## config.mk

```make
export PLATFORM = ihp-sg13g2
export DESIGN_NAME = cordic_rotation
export DESIGN_NICKNAME = d
export VERILOG_FILES = /design/src/rtl/cordic_pkg.sv /design/src/rtl/cordic_rot_stage.sv /design/src/rtl/cordic_rotation.sv
export SDC_FILE = /design/constraint.sdc
export NUM_CORES = 1
export LEC_CHECK = 0
export ABC_AREA = 1
export BUFFER_PORTS_ARGS = -buffer_cell sg13g2_buf_1
export CORE_MARGIN = 17
export CORE_UTILIZATION = 30
export DETAILED_ROUTE_END_ITERATION = 6
export SYNTH_ARGS = -nofsm -noshare
export SYNTH_HDL_FRONTEND = slang
export SYNTH_HIERARCHICAL = 1
export SYNTH_SLANG_ARGS = --single-unit
```

## constraint.sdc

```tcl
create_clock -name clk -period 4.1 [get_ports clk]
set_input_delay 0.82 -clock clk [delete_from_list [all_inputs] [get_ports clk]]
set_output_delay 0.82 -clock clk [all_outputs]
set_load 0.05 [all_outputs]
```

## src/rtl/cordic_pkg.sv

```systemverilog
// Definitions shared by the rotation and vectoring CORDIC paths: angle
// constants in U(9,7) degrees, the gain-compensation factor, the state
// encoding and the arctan table.
package cordic_pkg;

  localparam int PH_0   = 0;
  localparam int PH_90  = 11520;
  localparam int PH_180 = 23040;
  localparam int PH_270 = 34560;
  localparam int PH_360 = 46080;

  // 1/K = 0.607253 in Q1.15
  localparam int K_Q15 = 19899;

  localparam logic [1:0] ST_IDLE  = 2'd0;
  localparam logic [1:0] ST_ROT   = 2'd1;
  localparam logic [1:0] ST_SCALE = 2'd2;
  localparam logic [1:0] ST_DONE  = 2'd3;

  typedef enum logic [1:0] {
    S_IDLE  = ST_IDLE,
    S_ROT   = ST_ROT,
    S_SCALE = ST_SCALE,
    S_DONE  = ST_DONE
  } state_t;

  // atan(2^-i) in degrees, U(9,7), rounded to nearest
  function automatic logic [15:0] atan_lut(input logic [3:0] idx);
    logic [15:0] v;
    case (idx)
      4'd0:    v = 16'd5760;
      4'd1:    v = 16'd3400;
      4'd2:    v = 16'd1797;
      4'd3:    v = 16'd912;
      4'd4:    v = 16'd458;
      4'd5:    v = 16'd229;
      4'd6:    v = 16'd115;
      4'd7:    v = 16'd57;
      4'd8:    v = 16'd29;
      4'd9:    v = 16'd14;
      4'd10:   v = 16'd7;
      4'd11:   v = 16'd4;
      4'd12:   v = 16'd2;
      4'd13:   v = 16'd1;
      default: v = 16'd0;
    endcase
    return v;
  endfunction

endpackage

```

## src/rtl/cordic_rot_stage.sv

```systemverilog
// One combinational CORDIC micro-rotation; the direction follows the sign of
// the residual angle.
module cordic_rot_stage #(
  parameter int XW = 18,
  parameter int ZW = 17
) (
  input  logic signed [XW-1:0] i_x,
  input  logic signed [XW-1:0] i_y,
  input  logic signed [ZW-1:0] i_z,
  input  logic        [3:0]    i_shift,
  input  logic signed [ZW-1:0] i_atan,
  output logic signed [XW-1:0] o_x,
  output logic signed [XW-1:0] o_y,
  output logic signed [ZW-1:0] o_z
);

  logic signed [XW-1:0] w_xs;
  logic signed [XW-1:0] w_ys;
  logic                 w_dpos;

  assign w_xs   = i_x >>> i_shift;
  assign w_ys   = i_y >>> i_shift;
  assign w_dpos = ~i_z[ZW-1];

  assign o_x = w_dpos ? (i_x - w_ys) : (i_x + w_ys);
  assign o_y = w_dpos ? (i_y + w_xs) : (i_y - w_xs);
  assign o_z = w_dpos ? (i_z - i_atan) : (i_z + i_atan);

endmodule

```

## src/rtl/cordic_rotation.sv

```systemverilog
// Iterative rotation-mode CORDIC: rotates (x_in, y_in) by phase_in degrees,
// one micro-rotation per clock, optional gain compensation, saturated output.
//
// state | meaning
// IDLE  | ready for a new operand, in_ready high
// ROT   | one micro-rotation per cycle, iter 0..ITERATIONS-1
// SCALE | multiply by 1/K (GAIN_COMP=1 only)
// DONE  | result held on x_out/y_out until out_ready
module cordic_rotation
  import cordic_pkg::*;
#(
  parameter int WORD_WIDTH  = 16,
  parameter int PHASE_WIDTH = 16,
  parameter int ITERATIONS  = 15,
  parameter int GAIN_COMP   = 1
) (
  input  logic                         clk,
  input  logic                         rst,
  input  logic                         in_valid,
  output logic                         in_ready,
  input  logic signed [WORD_WIDTH-1:0] x_in,
  input  logic signed [WORD_WIDTH-1:0] y_in,
  input  logic        [PHASE_WIDTH-1:0] phase_in,
  output logic                         out_valid,
  input  logic                         out_ready,
  output logic signed [WORD_WIDTH-1:0] x_out,
  output logic signed [WORD_WIDTH-1:0] y_out,
  output logic                         busy
);

  localparam int XW = WORD_WIDTH + 2;
  localparam int ZW = PHASE_WIDTH + 1;
  localparam int LW = XW + 17;
  localparam logic [3:0]               LAST    = 4'(ITERATIONS - 1);
  localparam logic signed [16:0]       K_S     = 17'(K_Q15);
  localparam logic signed [LW-1:0]     SAT_MAX = LW'((2 ** (WORD_WIDTH - 1)) - 1);
  localparam logic signed [LW-1:0]     SAT_MIN = ~SAT_MAX;

  state_t r_state, w_next;
  logic signed [XW-1:0] r_x, r_y;
  logic signed [ZW-1:0] r_z;
  logic        [3:0]    r_iter;

  logic [PHASE_WIDTH-1:0] w_ph_red, w_ph_off;
  logic [1:0]             w_quad;
  logic signed [XW-1:0]   w_x_ext, w_y_ext, w_x0, w_y0;
  logic signed [ZW-1:0]   w_z0, w_atan, w_nz;
  logic signed [XW-1:0]   w_nx, w_ny;
  logic signed [LW-1:0]   w_px, w_py, w_res_x, w_res_y;
  logic                   w_load_out;

  function automatic logic signed [WORD_WIDTH-1:0] sat(input logic signed [LW-1:0] v);
    if (v > SAT_MAX)      return SAT_MAX[WORD_WIDTH-1:0];
    else if (v < SAT_MIN) return SAT_MIN[WORD_WIDTH-1:0];
    else                  return v[WORD_WIDTH-1:0];
  endfunction

  // Angle wrap, quadrant selection and quadrant pre-rotation of the operand
  always_comb begin
    w_ph_red = phase_in;
    if (phase_in >= PHASE_WIDTH'(PH_360)) w_ph_red = phase_in - PHASE_WIDTH'(PH_360);
    if (w_ph_red < PHASE_WIDTH'(PH_90)) begin
      w_quad = 2'd0; w_ph_off = PHASE_WIDTH'(PH_0);
    end else if (w_ph_red < PHASE_WIDTH'(PH_180)) begin
      w_quad = 2'd1; w_ph_off = PHASE_WIDTH'(PH_90);
    end else if (w_ph_red < PHASE_WIDTH'(PH_270)) begin
      w_quad = 2'd2; w_ph_off = PHASE_WIDTH'(PH_180);
    end else begin
      w_quad = 2'd3; w_ph_off = PHASE_WIDTH'(PH_270);
    end
    w_z0    = {1'b0, w_ph_red - w_ph_off};
    w_x_ext = {{2{x_in[WORD_WIDTH-1]}}, x_in};
    w_y_ext = {{2{y_in[WORD_WIDTH-1]}}, y_in};
    case (w_quad)
      2'd0:    begin w_x0 = w_x_ext;  w_y0 = w_y_ext;  end
      2'd1:    begin w_x0 = -w_y_ext; w_y0 = w_x_ext;  end
      2'd2:    begin w_x0 = -w_x_ext; w_y0 = -w_y_ext; end
      default: begin w_x0 = w_y_ext;  w_y0 = -w_x_ext; end
    endcase
  end

  assign w_atan = ZW'(atan_lut(r_iter));

  cordic_rot_stage #(.XW(XW), .ZW(ZW)) u_stage (
    .i_x     (r_x),
    .i_y     (r_y),
    .i_z     (r_z),
    .i_shift (r_iter),
    .i_atan  (w_atan),
    .o_x     (w_nx),
    .o_y     (w_ny),
    .o_z     (w_nz)
  );

  assign w_px = LW'(r_x) * LW'(K_S);
  assign w_py = LW'(r_y) * LW'(K_S);

  // Result source: scaled vector in SCALE, last micro-rotation otherwise
  always_comb begin
    w_res_x = LW'(w_nx);
    w_res_y = LW'(w_ny);
    if (r_state == S_SCALE) begin
      w_res_x = w_px >>> 15;
      w_res_y = w_py >>> 15;
    end
  end

  // Next-state logic
  always_comb begin
    w_next = r_state;
    case (r_state)
      S_IDLE:  if (in_valid) w_next = S_ROT;
      S_ROT:   if (r_iter == LAST) w_next = (GAIN_COMP != 0) ? S_SCALE : S_DONE;
      S_SCALE: w_next = S_DONE;
      S_DONE:  if (out_ready) w_next = S_IDLE;
      default: w_next = S_IDLE;
    endcase
  end

  assign w_load_out = (r_state != S_DONE) && (w_next == S_DONE);
  assign in_ready   = (r_state == S_IDLE);
  assign out_valid  = (r_state == S_DONE);
  assign busy       = (r_state != S_IDLE);

  // State register
  always_ff @(posedge clk or posedge rst) begin
    if (rst) r_state <= S_IDLE;
    else     r_state <= w_next;
  end

  // Working vector, residual angle, iteration counter and output registers
  always_ff @(posedge clk or posedge rst) begin
    if (rst) begin
      r_x    <= '0;
      r_y    <= '0;
      r_z    <= '0;
      r_iter <= '0;
      x_out  <= '0;
      y_out  <= '0;
    end else begin
      case (r_state)
        S_IDLE: if (in_valid) begin
          r_x    <= w_x0;
          r_y    <= w_y0;
          r_z    <= w_z0;
          r_iter <= '0;
        end
        S_ROT: begin
          r_x    <= w_nx;
          r_y    <= w_ny;
          r_z    <= w_nz;
          r_iter <= r_iter + 4'd1;
        end
        default: ;
      endcase
      if (w_load_out) begin
        x_out <= sat(w_res_x);
        y_out <= sat(w_res_y);
      end
    end
  end

endmodule

```

Word-level counts from Yosys, hierarchy flattened
Memory sizes are Yosys's and may differ from the RTL's. Cells that the tools add are included. Widths: inputs -> output; s select.

Input port bits: 52. Register bits after elaboration: 91. Memories kept: 1. ROM bits: 208. Output and inout bits: 35. Logic and storage cells: 76.

Memory list: (name not given) (words 16, width 13, read ports 1, clocked after memory_dff 0, write ports 0, RTL line cordic_pkg.sv:30) `case (idx)`.

Muxes and demuxes: 30. Reduce and logical (&&, ||, !) cells: 6. $add $sub $neg: 11. Eq/ne operators: 9. Multiply operators: 2. $lt $le $gt $ge: 8. Shift-type cells: 2.

Operator list (number): $mux 16 (8); $pmux 18 s3 (2); $mux 18 (4); $pmux 18 s2 (2); $gt 35x16->1 const B (2); $lt 35x16->1 const B (2); $mux 35 (2); $mul 18x16->34 const B (2); $add 18x18->18 (2); $neg 16->18 (2); $sshr 18x4->18 (2); $sub 18x18->18 (2); $mux 17 (2); $pmux 17 s2 (1); $add 17x17->17 (1); $sub 17x17->17 (1); $ge 16x16->1 const B (1); $lt 16x14->1 const B (1); $lt 16x15->1 const B (1); $lt 16x16->1 const B (1); $sub 16x16->16 (1); $sub 16x16->16 const B (1); $mux 2 (5); $eq 2x2->1 const B (4); other kinds (12) (16).

Depth between registers and ports, before layout
Gate-level depths: netlist of the first run.

Depth in word-level cells: 10. Gate-level depth with buffers: 43. Mapped depth without buffers: 41.

Hierarchy
Netlist of the first run, hierarchy kept.

By module, submodules not included: cordic_rotation (cells each 3949, sequential area each 4458.0 sq um, area an instance 40854.5 sq um, instances 1); cordic_rot_stage (cells each 875, sequential area each 0.0 sq um, area an instance 8003.2 sq um, instances 1).

Least setup slack after synthesis of the first run
OpenSTA, ideal clock, no wires.

Path kind: input -> register. Start point: input phase_in[13]. End point: register r_z[12]. Path slack: 1.007 ns. Arrival: 2.973 ns. Data required time: 3.981 ns. Setup time: 0.119 ns. Stages: 27. Path buffers: 3. Cells stage by stage: inv_1 > nor3_1 > nand2_1 > o21ai_1 > buf_1 > nand3_1 > and2_1 > buf_1 > nor2_1 > inv_1 > nor3_1 > inv_1 > nand2_1 > buf_1 > inv_1 > nor2_1 > inv_1 > nand2_1 > nand2_1 > o21ai_1 > nand2_1 > o21ai_1 > nand2_1 > nand2_1 > xor2_1 > a21oi_1 > a21o_1.

Longest elaborated chain between the ends: 9. Elaborated cells on any way between the ends: 12. Classes of those cells: add/sub: 2; order compare: 4; mux: 6.

RTL lines: start: declaration (RTL line cordic_rotation.sv:23) `input logic [PHASE_WIDTH-1:0] phase_in,`; $sub 16x16->16 / $ge 16x16->1 (equally long branches) (RTL line cordic_rotation.sv:61) `if (phase_in >= PHASE_WIDTH'(PH_360)) w_ph_red = phase_in - PHASE_WIDTH'(PH_360);`; $mux 16 (*) (RTL line cordic_rotation.sv:61); $lt 16x16->1 (RTL line cordic_rotation.sv:66) `end else if (w_ph_red < PHASE_WIDTH'(PH_270)) begin`; $mux 16 (RTL line cordic_rotation.sv:66); $mux 16 (RTL line cordic_rotation.sv:64) `end else if (w_ph_red < PHASE_WIDTH'(PH_180)) begin`; $mux 16 (RTL line cordic_rotation.sv:62) `if (w_ph_red < PHASE_WIDTH'(PH_90)) begin`; $sub 16x16->16 (*) (RTL line cordic_rotation.sv:71) `w_z0 = {1'b0, w_ph_red - w_ph_off};`; $mux 17 (*) (RTL line cordic_rotation.sv:142) `S_IDLE: if (in_valid) begin`; $pmux 17 s2 (*) (RTL line cordic_rotation.sv:141) `case (r_state)`; end signal: assignment (RTL line cordic_rotation.sv:145) `r_z <= w_z0;`; end signal: assignment (RTL line cordic_rotation.sv:151) `r_z <= w_nz;`; end: declaration (RTL line cordic_rotation.sv:41) `logic signed [ZW-1:0] r_z;`.

Every way passes the cells marked *; elsewhere a longest branch is shown, timed or not. The select of a mux whose other input is x is not followed. A chain may end at the register's enable or synchronous reset.

Worst setup path in the final report of the first run
Start point: register r_x[13]. End point: register x_out[8].

Longest elaborated chain between the ends: 6. Elaborated cells on any way between the ends: 9. Classes of those cells: add/sub: 2; mul: 1; order compare: 2; mux: 4.

RTL lines: start: declaration (RTL line cordic_rotation.sv:40) `logic signed [XW-1:0] r_x, r_y;`; start signal: assignment (RTL line cordic_rotation.sv:143) `r_x <= w_x0;`; start signal: assignment (RTL line cordic_rotation.sv:149) `r_x <= w_nx;`; parallel branches: the longest is 2 deep, another holds $mul 18x16->34; $mux 35 (*) (RTL line cordic_rotation.sv:102) `if (r_state == S_SCALE) begin`; $lt 35x16->1 (RTL line cordic_rotation.sv:54) `else if (v < SAT_MIN) return SAT_MIN[WORD_WIDTH-1:0];`; $mux 16 (RTL line cordic_rotation.sv:54); $mux 16 (*) (RTL line cordic_rotation.sv:53) `if (v > SAT_MAX) return SAT_MAX[WORD_WIDTH-1:0];`; end signal: assignment (RTL line cordic_rotation.sv:157) `x_out <= sat(w_res_x);`; end: declaration (RTL line cordic_rotation.sv:26) `output logic signed [WORD_WIDTH-1:0] x_out,`.

Every way passes the cells marked *.

==> flow_summary.yaml, run 1 <==
yosys:
  yosysTopAreaCell: "nand2_1"
  synth_ff_type: "dfrbpq_1"
  ys_seq_elements: 91
  post-synth-top-area-fraction: 0.189
  synth_cell_types: 42
  postSynthCellCount: 4824
  postSynthAreaPerCell_sq_um: 10.1
  syn-cell-area_sq_um: 48900
  ys_warn_count: 4
  synth_seq_area_share: 0.0912
  synth_top_cells_by_area: "nand2_1, xnor2_1, dfrbpq_1, nand3_1, a21oi_1"
placed_design:
  place_area_sq_um: 47300
  port_buffers: 86
  place_congestion: 0.506
  hpwlAfterDp_mm: 98.4
  dpl_worst_slack_ns: 0.236
outcome:
  violations: "fanout limit"
  status: "finished, violations left"
drt:
  wl_mm: 114
  avgViaCountPerCell: 5.92
  ant_nets: 0
  wire_per_inst_microns: 23.1
  drtIter0Drc: 1657
  dr_total_vias: 29200
  dr.pass1.iters: 4
  drc: 0
timing:
  final-hold-violation-count: 0
  period_minus_slack_ns: 3.71
  worst_slew_pin_slew_ns: 0.551
  clock_skew_ns: 0.0138
  setup_viol: 0
  fmax_mhz: 270
  drv_fanout: 1
  drv_slew: 0
  rsz0062_at_grt: "no"
  max_slew_margin: 0.780
  fin_crit_sh: 0.904
  setup_ws_ns: 0.392
  tns_ns: 0
  whs_ns: 0.293
critical_path:
  worstSetupStartpoint: "r_x[13]"
  path_class: "flip-flop to flip-flop"
  crit_arrival_ns: 3.82
  critPathLaunchType: "flip-flop"
  cp-end-kind: "flip-flop"
  cp_slowest_cell: "dfrbpq_1"
  cp_common_cell: "nand2_1"
  cp.buffers_inverters: 2
  path_max_fanout: 8
  required_ns: 4.21
  r2r_start: "r_x[13]"
  slowest_delay_ns: 0.34
  crit_family: "simple AND/OR/NAND/NOR gates"
cells_and_area:
  final_area_sq_um: 48300
  final_nets: 4983
  layout-drive-gt1-share: 0.0835
  areaGrowthSynthToFinish_pct: -1.10
  antennaDiodeCount: 0
  nFillCells: 11500
grt:
  grt_start_max_net_pins: 17
  grt_pass1_wl_mm: 176
  grt_pass1_vias: 27800
  grt_overflow_total: 0
  antenna_found_initial: 0
  grt.total_usage: 0.0758
min_path:
  hold_start: "y_out[3]"
  hold_class: "flip-flop to flip-flop"
job:
  maxCapViolCount: 0
floorplanning:
  initial_core_util: 0.302
  tapCellCount: 0
  die_area_sq_um: 191000
  core-area_sq_um: 162000
  fp.dieH_microns: 438
  pin_count: 87
  rows: 106
  die_x_microns: 438
clocking:
  tritoncts: "built"
  max-clock-path-buffers: 2
  clkLatencyLatePin_ns: 0.24
  h-tree-depth: 4
  clockRootBuffer: "buf_16"
  clk_pin_slew_ns: 0.03
  cts_num_sinks: 91
  cts_buffers: 17
## cells by family (layout without fill, tap and decap cells)
| family | Yosys count | in the layout | share of synthesized area |
|---|---|---|---|
| buffers and inverters | 768 | 872 | 0.142 |
| AND/OR/NAND/NOR | 2695 | 2695 | 0.449 |
| XOR/XNOR | 629 | 629 | 0.187 |
| other | 1 | 7 | 0.000149 |
| AO/OA/AOI/OAI | 640 | 640 | 0.130 |
| flip-flops | 91 | 91 | 0.0912 |
## sequential cells by signal, summed over array words and instances (netlist names)
register / cells
r_x: 18
r_y: 18
r_z: 17
x_out: 16
y_out: 16
r_iter: 4
r_state: 2
## stage by stage
stage | utilization | cells
finish | 0.299 | 4934
global route | 0.299 | 4934
floorplan | - | 4830
CTS | 0.298 | 4923
detailed placement | 0.293 | 4901
global placement | 0.293 | 4901
## layer usage
| layer | track usage | wire length [microns] | vias to the layer above |
|---|---|---|---|
| Metal5 | 0 | 39 | - |
| Metal4 | 0.00303 | 5750 | 6 |
| Metal1 | - | - | 15300 |
| Metal3 | 0.121 | 49600 | 785 |
| Metal2 | 0.186 | 58700 | 13100 |
## worst paths after layout
| path | cells past startpoint | slack [ns] | to |
|---|---|---|---|
| min in group asynchronous | 2 | 1.05 | y_out[9] |
| max | 31 | 0.39 | x_out[8] |
| min | 2 | 0.29 | y_out[3] |
| max reg2reg | 31 | 0.39 | x_out[8] |
| min reg2reg | 2 | 0.29 | y_out[3] |
| max in group asynchronous | 5 | 2.32 | r_z[13] |
## layout make-up
type                            instances  area, sq um  area share
Clock buffer                           17          771      0.0160
Inverter                              531         3050      0.0632
Timing Repair Buffer                  319         2450      0.0507
Tie cell                                7         50.8     0.00105
Multi-Input combinational cell       3964        37500       0.776
Sequential cell                        91         4470      0.0925
Clock inverter                          5         27.2    0.000563
## Yosys cell counts, types with 2 or more instances
master / number
nand2_1: 1269
inv_1: 485
xnor2_1: 461
nand3_1: 423
nor2_1: 412
a21oi_1: 332
nand2_2: 197
xor2_1: 168
o21ai_1: 155
nand2b_1: 136
nor2b_1: 110
buf_1: 97
dfrbpq_1: 91
buf_8: 65
a22oi_1: 60
a21oi_2: 45
and2_1: 40
inv_2: 33
nor2_2: 32
buf_4: 29
a21o_1: 24
a221oi_1: 23
buf_2: 23
buf_16: 22
nor3_1: 22
or2_1: 16
inv_4: 11
nand3b_1: 11
nor2b_2: 6
nand4_1: 5
nand2b_2: 4
and3_1: 3
nor4_1: 3
and2_2: 2
nor3_2: 2
## worst reg2reg max path, delay by kind of cell (launching register included)
family	cells	stage delay [ns]
XOR/XNOR	4	0.75
AO/OA/AOI/OAI	4	0.42
AND/OR/NAND/NOR	21	1.68
buffers and inverters	2	0.37
flip-flops	1	0.34
## layout by cell type (no fill, tap or decap), types with 46 or more instances in the layout
cell type	Yosys	final
nand2_1	1269	1263
inv_1	485	490
xnor2_1	461	461
nand3_1	423	423
nor2_1	412	412
a21oi_1	332	331
buf_1	97	276
nand2_2	197	203
xor2_1	168	168
o21ai_1	155	155
nand2b_1	136	136
nor2b_1	110	110
dfrbpq_1	91	84
a22oi_1	60	60
a21oi_2	45	46
## what timing repair did
| item | in CTS | in global routing |
|---|---|---|
| gates resized for setup | 0 | 46 |
| endpoints found under the setup margin | 0 | 30 |
| setup buffers | 0 | 11 |
| hold buffers | 0 | 0 |
Power of run 1 is not shown: default switching activity piles up to over one toggle a cycle in this logic, so the estimate is an artifact.
==> run 2: changes to the inputs <==
- CORE_UTILIZATION: 30 -> 25
- SETUP_SLACK_MARGIN: not set -> 0.02
==> run 2 against run 1 <==
  * Sequential share of layout area barely moved
  * The run still ends with fanout limit unresolved
  * Via count rose by 0.54%
  * Wire length rose by 0.95%
  * Critical path type unchanged
==> flow_summary.yaml, run 2 (synthesis gave the netlist of run 1 again) <==
outcome:
  status: "finished, violations left"
  violations: "fanout limit"
cells_and_area:
  final_cell_mix: "nand2_1, inv_1, xnor2_1"
  areaGrowthSynthToFinish_pct: -1.08
  top_regs: "r_x (18), r_y (18), r_z (17)"
  layout-drive-gt1-share: 0.0827
  mostFrequentLayoutCell: "nand2_1"
  final_area_sq_um: 48300
  antennaDiodeCount: 0
  nFillCells: 14000
  final_nets: 4985
  seq_area_sq_um: 4460
  final_cells: 4936
  multi_input_area_sq_um: 37500
clocking:
  clk_pin_slew_ns: 0.03
  cts_num_sinks: 91
  h-tree-depth: 4
  clockRootBuffer: "buf_16"
  tritoncts: "built"
  cts_hold_buffers: 0
  clkLatencyLatePin_ns: 0.25
  cts_buffers: 17
  max-clock-path-buffers: 2
drt:
  wire_per_inst_microns: 23.3
  dr_total_vias: 29400
  drc: 0
  dr.pass1.iters: 5
  avgViaCountPerCell: 5.95
  wl_mm: 115
  ant_nets: 0
  drtIter0Drc: 1671
floorplanning:
  core-area_sq_um: 194000
  pin_count: 87
  die_x_microns: 476
  rows: 116
  tapCellCount: 0
  initial_core_util: 0.252
  die_area_sq_um: 227000
  fp.dieH_microns: 476
placed_design:
  post-place-cells: 4902
  place_congestion: 0.492
  place_area_sq_um: 47300
  port_buffers: 86
  hpwlAfterDp_mm: 99.8
timing:
  period_minus_slack_ns: 3.79
  setup_viol: 0
  rsz0062_at_grt: "no"
  max_slew_margin: 0.802
  drv_fanout: 1
  worst_slew_pin_slew_ns: 0.497
  clock_skew_ns: 0.0173
  final-hold-violation-count: 0
  fmax_mhz: 264
  drv_slew: 0
  fin_crit_sh: 0.924
  tns_ns: 0
critical_path:
  cp_slowest_cell: "dfrbpq_1"
  path_max_fanout: 8
  cp-end-kind: "flip-flop"
  worstSetupStartpoint: "r_y[6]"
  critPathLaunchType: "flip-flop"
  required_ns: 4.23
  cp_common_cell: "nand2_1"
  path_class: "flip-flop to flip-flop"
  slowest_delay_ns: 0.31
  crit_arrival_ns: 3.92
  r2r_start: "r_y[6]"
min_path:
  hold_class: "flip-flop to flip-flop"
  hold_start: "y_out[9]"
grt:
  grt_start_max_net_pins: 17
  grt.total_usage: 0.0643
  grt_pass1_wl_mm: 178
  grt_overflow_total: 0
  grt_pass1_vias: 28000
  antenna_found_initial: 4
job:
  maxCapViolCount: 0
[run 2: cell types whose count changed in the layout (fill, tap and decap cells not counted)]
cell / before / now
buf_1: 276 / 280
buf_2: 34 / 33
buf_4: 8 / 6
buf_8: 1 / 2
dfrbpq_1: 84 / 89
dfrbpq_2: 7 / 2
inv_1: 490 / 489
inv_2: 33 / 34
nor2_1: 412 / 409
nor2_2: 32 / 35
nor3_1: 21 / 22
nor3_2: 3 / 2
[run 2: metrics by stage]
stage               hold WS [ns]  setup slack (ns)  utilization
floorplan                  0.268              1.01            -
global placement           0.283             0.220        0.244
detailed placement         0.285             0.130        0.244
CTS                        0.294             0.154        0.249
global route               0.318            0.0166        0.250
finish                     0.290             0.310        0.250
[run 2: path summary, 6_finish.rpt]
| kind | cells past startpoint | slack, ns | endpoint |
|---|---|---|---|
| setup / recovery | 38 | 0.31 | y_out[5] |
| hold / removal | 2 | 0.29 | y_out[9] |
| setup reg to reg | 38 | 0.31 | y_out[5] |
| hold reg to reg | 2 | 0.29 | y_out[9] |
| max in group asynchronous | 5 | 2.27 | r_x[7] |
| min in group asynchronous | 2 | 0.99 | y_out[13] |
[run 2: what timing repair did]
item / CTS / global route
setup endpoints to repair: 0 / 26
setup buffers: 0 / 12
resized for setup: 0 / 39
[run 2: layout make-up]
| type | count | share of cell area |
|---|---|---|
| Multi-Input combinational cell | 3964 | 0.776 |
| Sequential cell | 91 | 0.0923 |
| Inverter | 531 | 0.0632 |
| Timing Repair Buffer | 321 | 0.0510 |
| Clock buffer | 17 | 0.0160 |
| Tie cell | 7 | 0.00105 |
| Clock inverter | 5 | 0.000563 |
[run 2: critical path: cells and delay by family (launching register included)]
kind | cells | cell delay (ns)
buffers and inverters | 5 | 0.77
AOI/OAI and AO/OA | 1 | 0.14
DFF | 1 | 0.31
xor gates and xnor gates | 3 | 0.42
and+or+nand+nor | 29 | 2.04
[run 2: metal layers]
metal / wire length (microns) / vias to the layer above / GRT usage
Metal1: - / 15300 / -
Metal3: 49300 / 886 / 0.101
Metal2: 59500 / 13100 / 0.159
Metal5: 165 / - / 0
Metal4: 6240 / 10 / 0.00354
Power of run 2 is left out for the same reason.
==> run 3: changes to the inputs <==
- SYNTH_HIERARCHICAL: 1 -> not set
==> run 3 against run 2 <==
  * Sequential share of layout area rose by 0.31 points
  * Synthesized area fell by 2.5%
  * Fmax rose by 0.89%
  * Highest routed layer unchanged
  * Largest cell class unchanged
  * Setup slack improved by 0.033 ns
  * The run still ends with fanout limit unresolved
  * Worst hold slack improved by 0.012 ns
  * Non-clock buffer count fell by 20
  * Critical path type unchanged
  * Via count fell by 3.1%
  * Core utilization barely moved
==> flow_summary.yaml, run 3 <==
yosys:
  ys_seq_elements: 91
  synth_most_common_cell: "nand2_1"
  yosysTopAreaCell: "nand2_1"
  post-synth-top-area-fraction: 0.179
  postSynthCellCount: 4662
  postSynthAreaPerCell_sq_um: 10.2
  syn-num-nets: 4714
  synth_ff_type: "dfrbpq_1"
  ys_warn_count: 1
  synth_seq_area_share: 0.0936
  synth_common_cells: "nand2_1, xnor2_1, inv_1"
  synth_cell_types: 37
  synth_top_cells_by_area: "nand2_1, xnor2_1, dfrbpq_1, a21oi_1, nor2_1"
  syn-cell-area_sq_um: 47600
clocking:
  clk_pin_slew_ns: 0.03
  h-tree-depth: 4
  tritoncts: "built"
  cts_num_sinks: 91
  clockRootBuffer: "buf_16"
  cts_buffers: 17
  max-clock-path-buffers: 2
  clkLatencyLatePin_ns: 0.24
cells_and_area:
  final_nets: 4785
  top_regs: "r_x (18), r_y (18), r_z (17)"
  mostFrequentLayoutCell: "nand2_1"
  areaGrowthSynthToFinish_pct: -1.63
  final_cell_mix: "nand2_1, xnor2_1, inv_1"
  antennaDiodeCount: 0
  layout-drive-gt1-share: 0.0722
placed_design:
  port_buffers: 86
  place_congestion: 0.507
  hpwlAfterDp_mm: 102
drt:
  drtIter0Drc: 1701
  ant_nets: 0
  wire_per_inst_microns: 24.7
  dr_total_vias: 28500
  dr.pass1.iters: 5
  avgViaCountPerCell: 6.02
  wl_mm: 117
  drc: 0
timing:
  drv_fanout: 1
  setup_viol: 0
  max_slew_margin: 0.815
  fin_crit_sh: 0.916
  tns_ns: 0
  fmax_mhz: 266
  rsz0062_at_grt: "no"
  period_minus_slack_ns: 3.76
  worst_slew_pin_slew_ns: 0.465
  final-hold-violation-count: 0
  drv_slew: 0
  clock_skew_ns: 0.00884
critical_path:
  cp_common_cell: "nand2_1"
  crit_family: "simple AND/OR/NAND/NOR gates"
  cp-end-kind: "flip-flop"
  slowest_delay_ns: 0.23
  cp.buffers_inverters: 5
  r2r_slack_ns: 0.34
  r2r_start: "r_iter[0]"
  critPathLaunchType: "flip-flop"
  cp_slowest_cell: "dfrbpq_2"
  path_max_fanout: 8
  rr_endpoint: "x_out[4]"
  rr_worst_depth: 37
  required_ns: 4.21
  path_class: "flip-flop to flip-flop"
  crit_arrival_ns: 3.87
floorplanning:
  fp.dieH_microns: 470
  tapCellCount: 0
  die_x_microns: 470
  rows: 114
  pin_count: 87
  initial_core_util: 0.254
  die_area_sq_um: 221000
  core-area_sq_um: 188000
grt:
  grt_pass1_vias: 27200
  grt_pass1_wl_mm: 178
  grt_start_max_net_pins: 17
  antenna_found_initial: 1
  grt_overflow_total: 0
  grt.total_usage: 0.0673
min_path:
  hold_start: "y_out[10]"
  hold_class: "flip-flop to flip-flop"
  worst_hold_path.endpoint: "y_out[10]"
  hold_depth: 2
outcome:
  violations: "fanout limit"
  status: "finished, violations left"
job:
  maxCapViolCount: 0
## run 3: cell count changes in the layout (fill, tap and decap cells not counted), moves of 11 or more
cell,before,now
a21oi_1,331,387
xor2_1,168,154
nor2_1,409,420
inv_2,34,23
nand2_1,1263,1163
inv_1,489,472
xnor2_1,461,514
nand2_2,203,167
nor2_2,35,24
o21ai_1,155,192
nand3_1,423,312
nor2b_1,110,97
## run 3: metal layers
layer   share of wire  wire [microns]  global-route usage  vias to the layer above
Metal2           0.49           57900               0.163                    12800
Metal3           0.44           51200               0.108                      934
Metal1              -               -                   -                    14800
Metal4          0.066            7740             0.00386                       14
Metal5        0.00086             101                   0                        -
## run 3: cell type report
class                      instances  area, sq um
fill                           13600       141000
clock inverter                     5         27.2
multi-input combinational       3810        36300
timing repair buffer             301         2260
sequential                        91         4470
inverter                         512         2960
clock buffer                      17          771
## run 3: worst max-delay path by stage
stage / from / to / slack [ns] / cells past startpoint
global route: r_y[8] / y_out[5] / 0.01 / 34
floorplan: r_x[7] / x_out[0] / 1.07 / 33
CTS: r_y[4] / y_out[0] / 0.16 / 29
finish: r_iter[0] / x_out[4] / 0.34 / 37
detailed placement: r_y[4] / y_out[0] / 0.19 / 29
global placement: r_y[7] / y_out[1] / 0.27 / 29
## run 3: repair_timing
action | 4_1_cts | 5_1_grt
hold endpoints to repair | 0 | 0
hold buffers | 0 | 0
resized for setup | 0 | 32
setup buffers | 0 | 15
setup endpoints to repair | 0 | 30
## run 3: per-stage QoR
step	setup slack [ns]	utilization	area (sq um)	instances	hold slack [ns]
5_1_grt	0.0126	0.249	46800	4736	0.319
2_1_floorplan	1.07	-	47600	4662	0.290
3_5_place_dp	0.191	0.244	45800	4699	0.297
3_3_place_gp	0.274	0.244	45800	4699	0.292
6_report	0.343	0.249	46800	4736	0.302
4_1_cts	0.162	0.248	46600	4721	0.307
## run 3: logic make-up after synthesis
family          synth area share
compound gates             0.148
xor+xnor                   0.204
buf+inv                    0.144
flops                     0.0936
mux                     0.000381
simple gates               0.410
## run 3: worst reg2reg max path, delay by kind of cell, from the launching register on
kind | cells | stage delay [ns]
DFF | 1 | 0.23
AOI/OAI and AO/OA | 2 | 0.16
and+or+nand+nor | 29 | 2.49
buffers and inverters | 5 | 0.61
xor gates and xnor gates | 1 | 0.12
Power of run 3 is left out for the same reason.
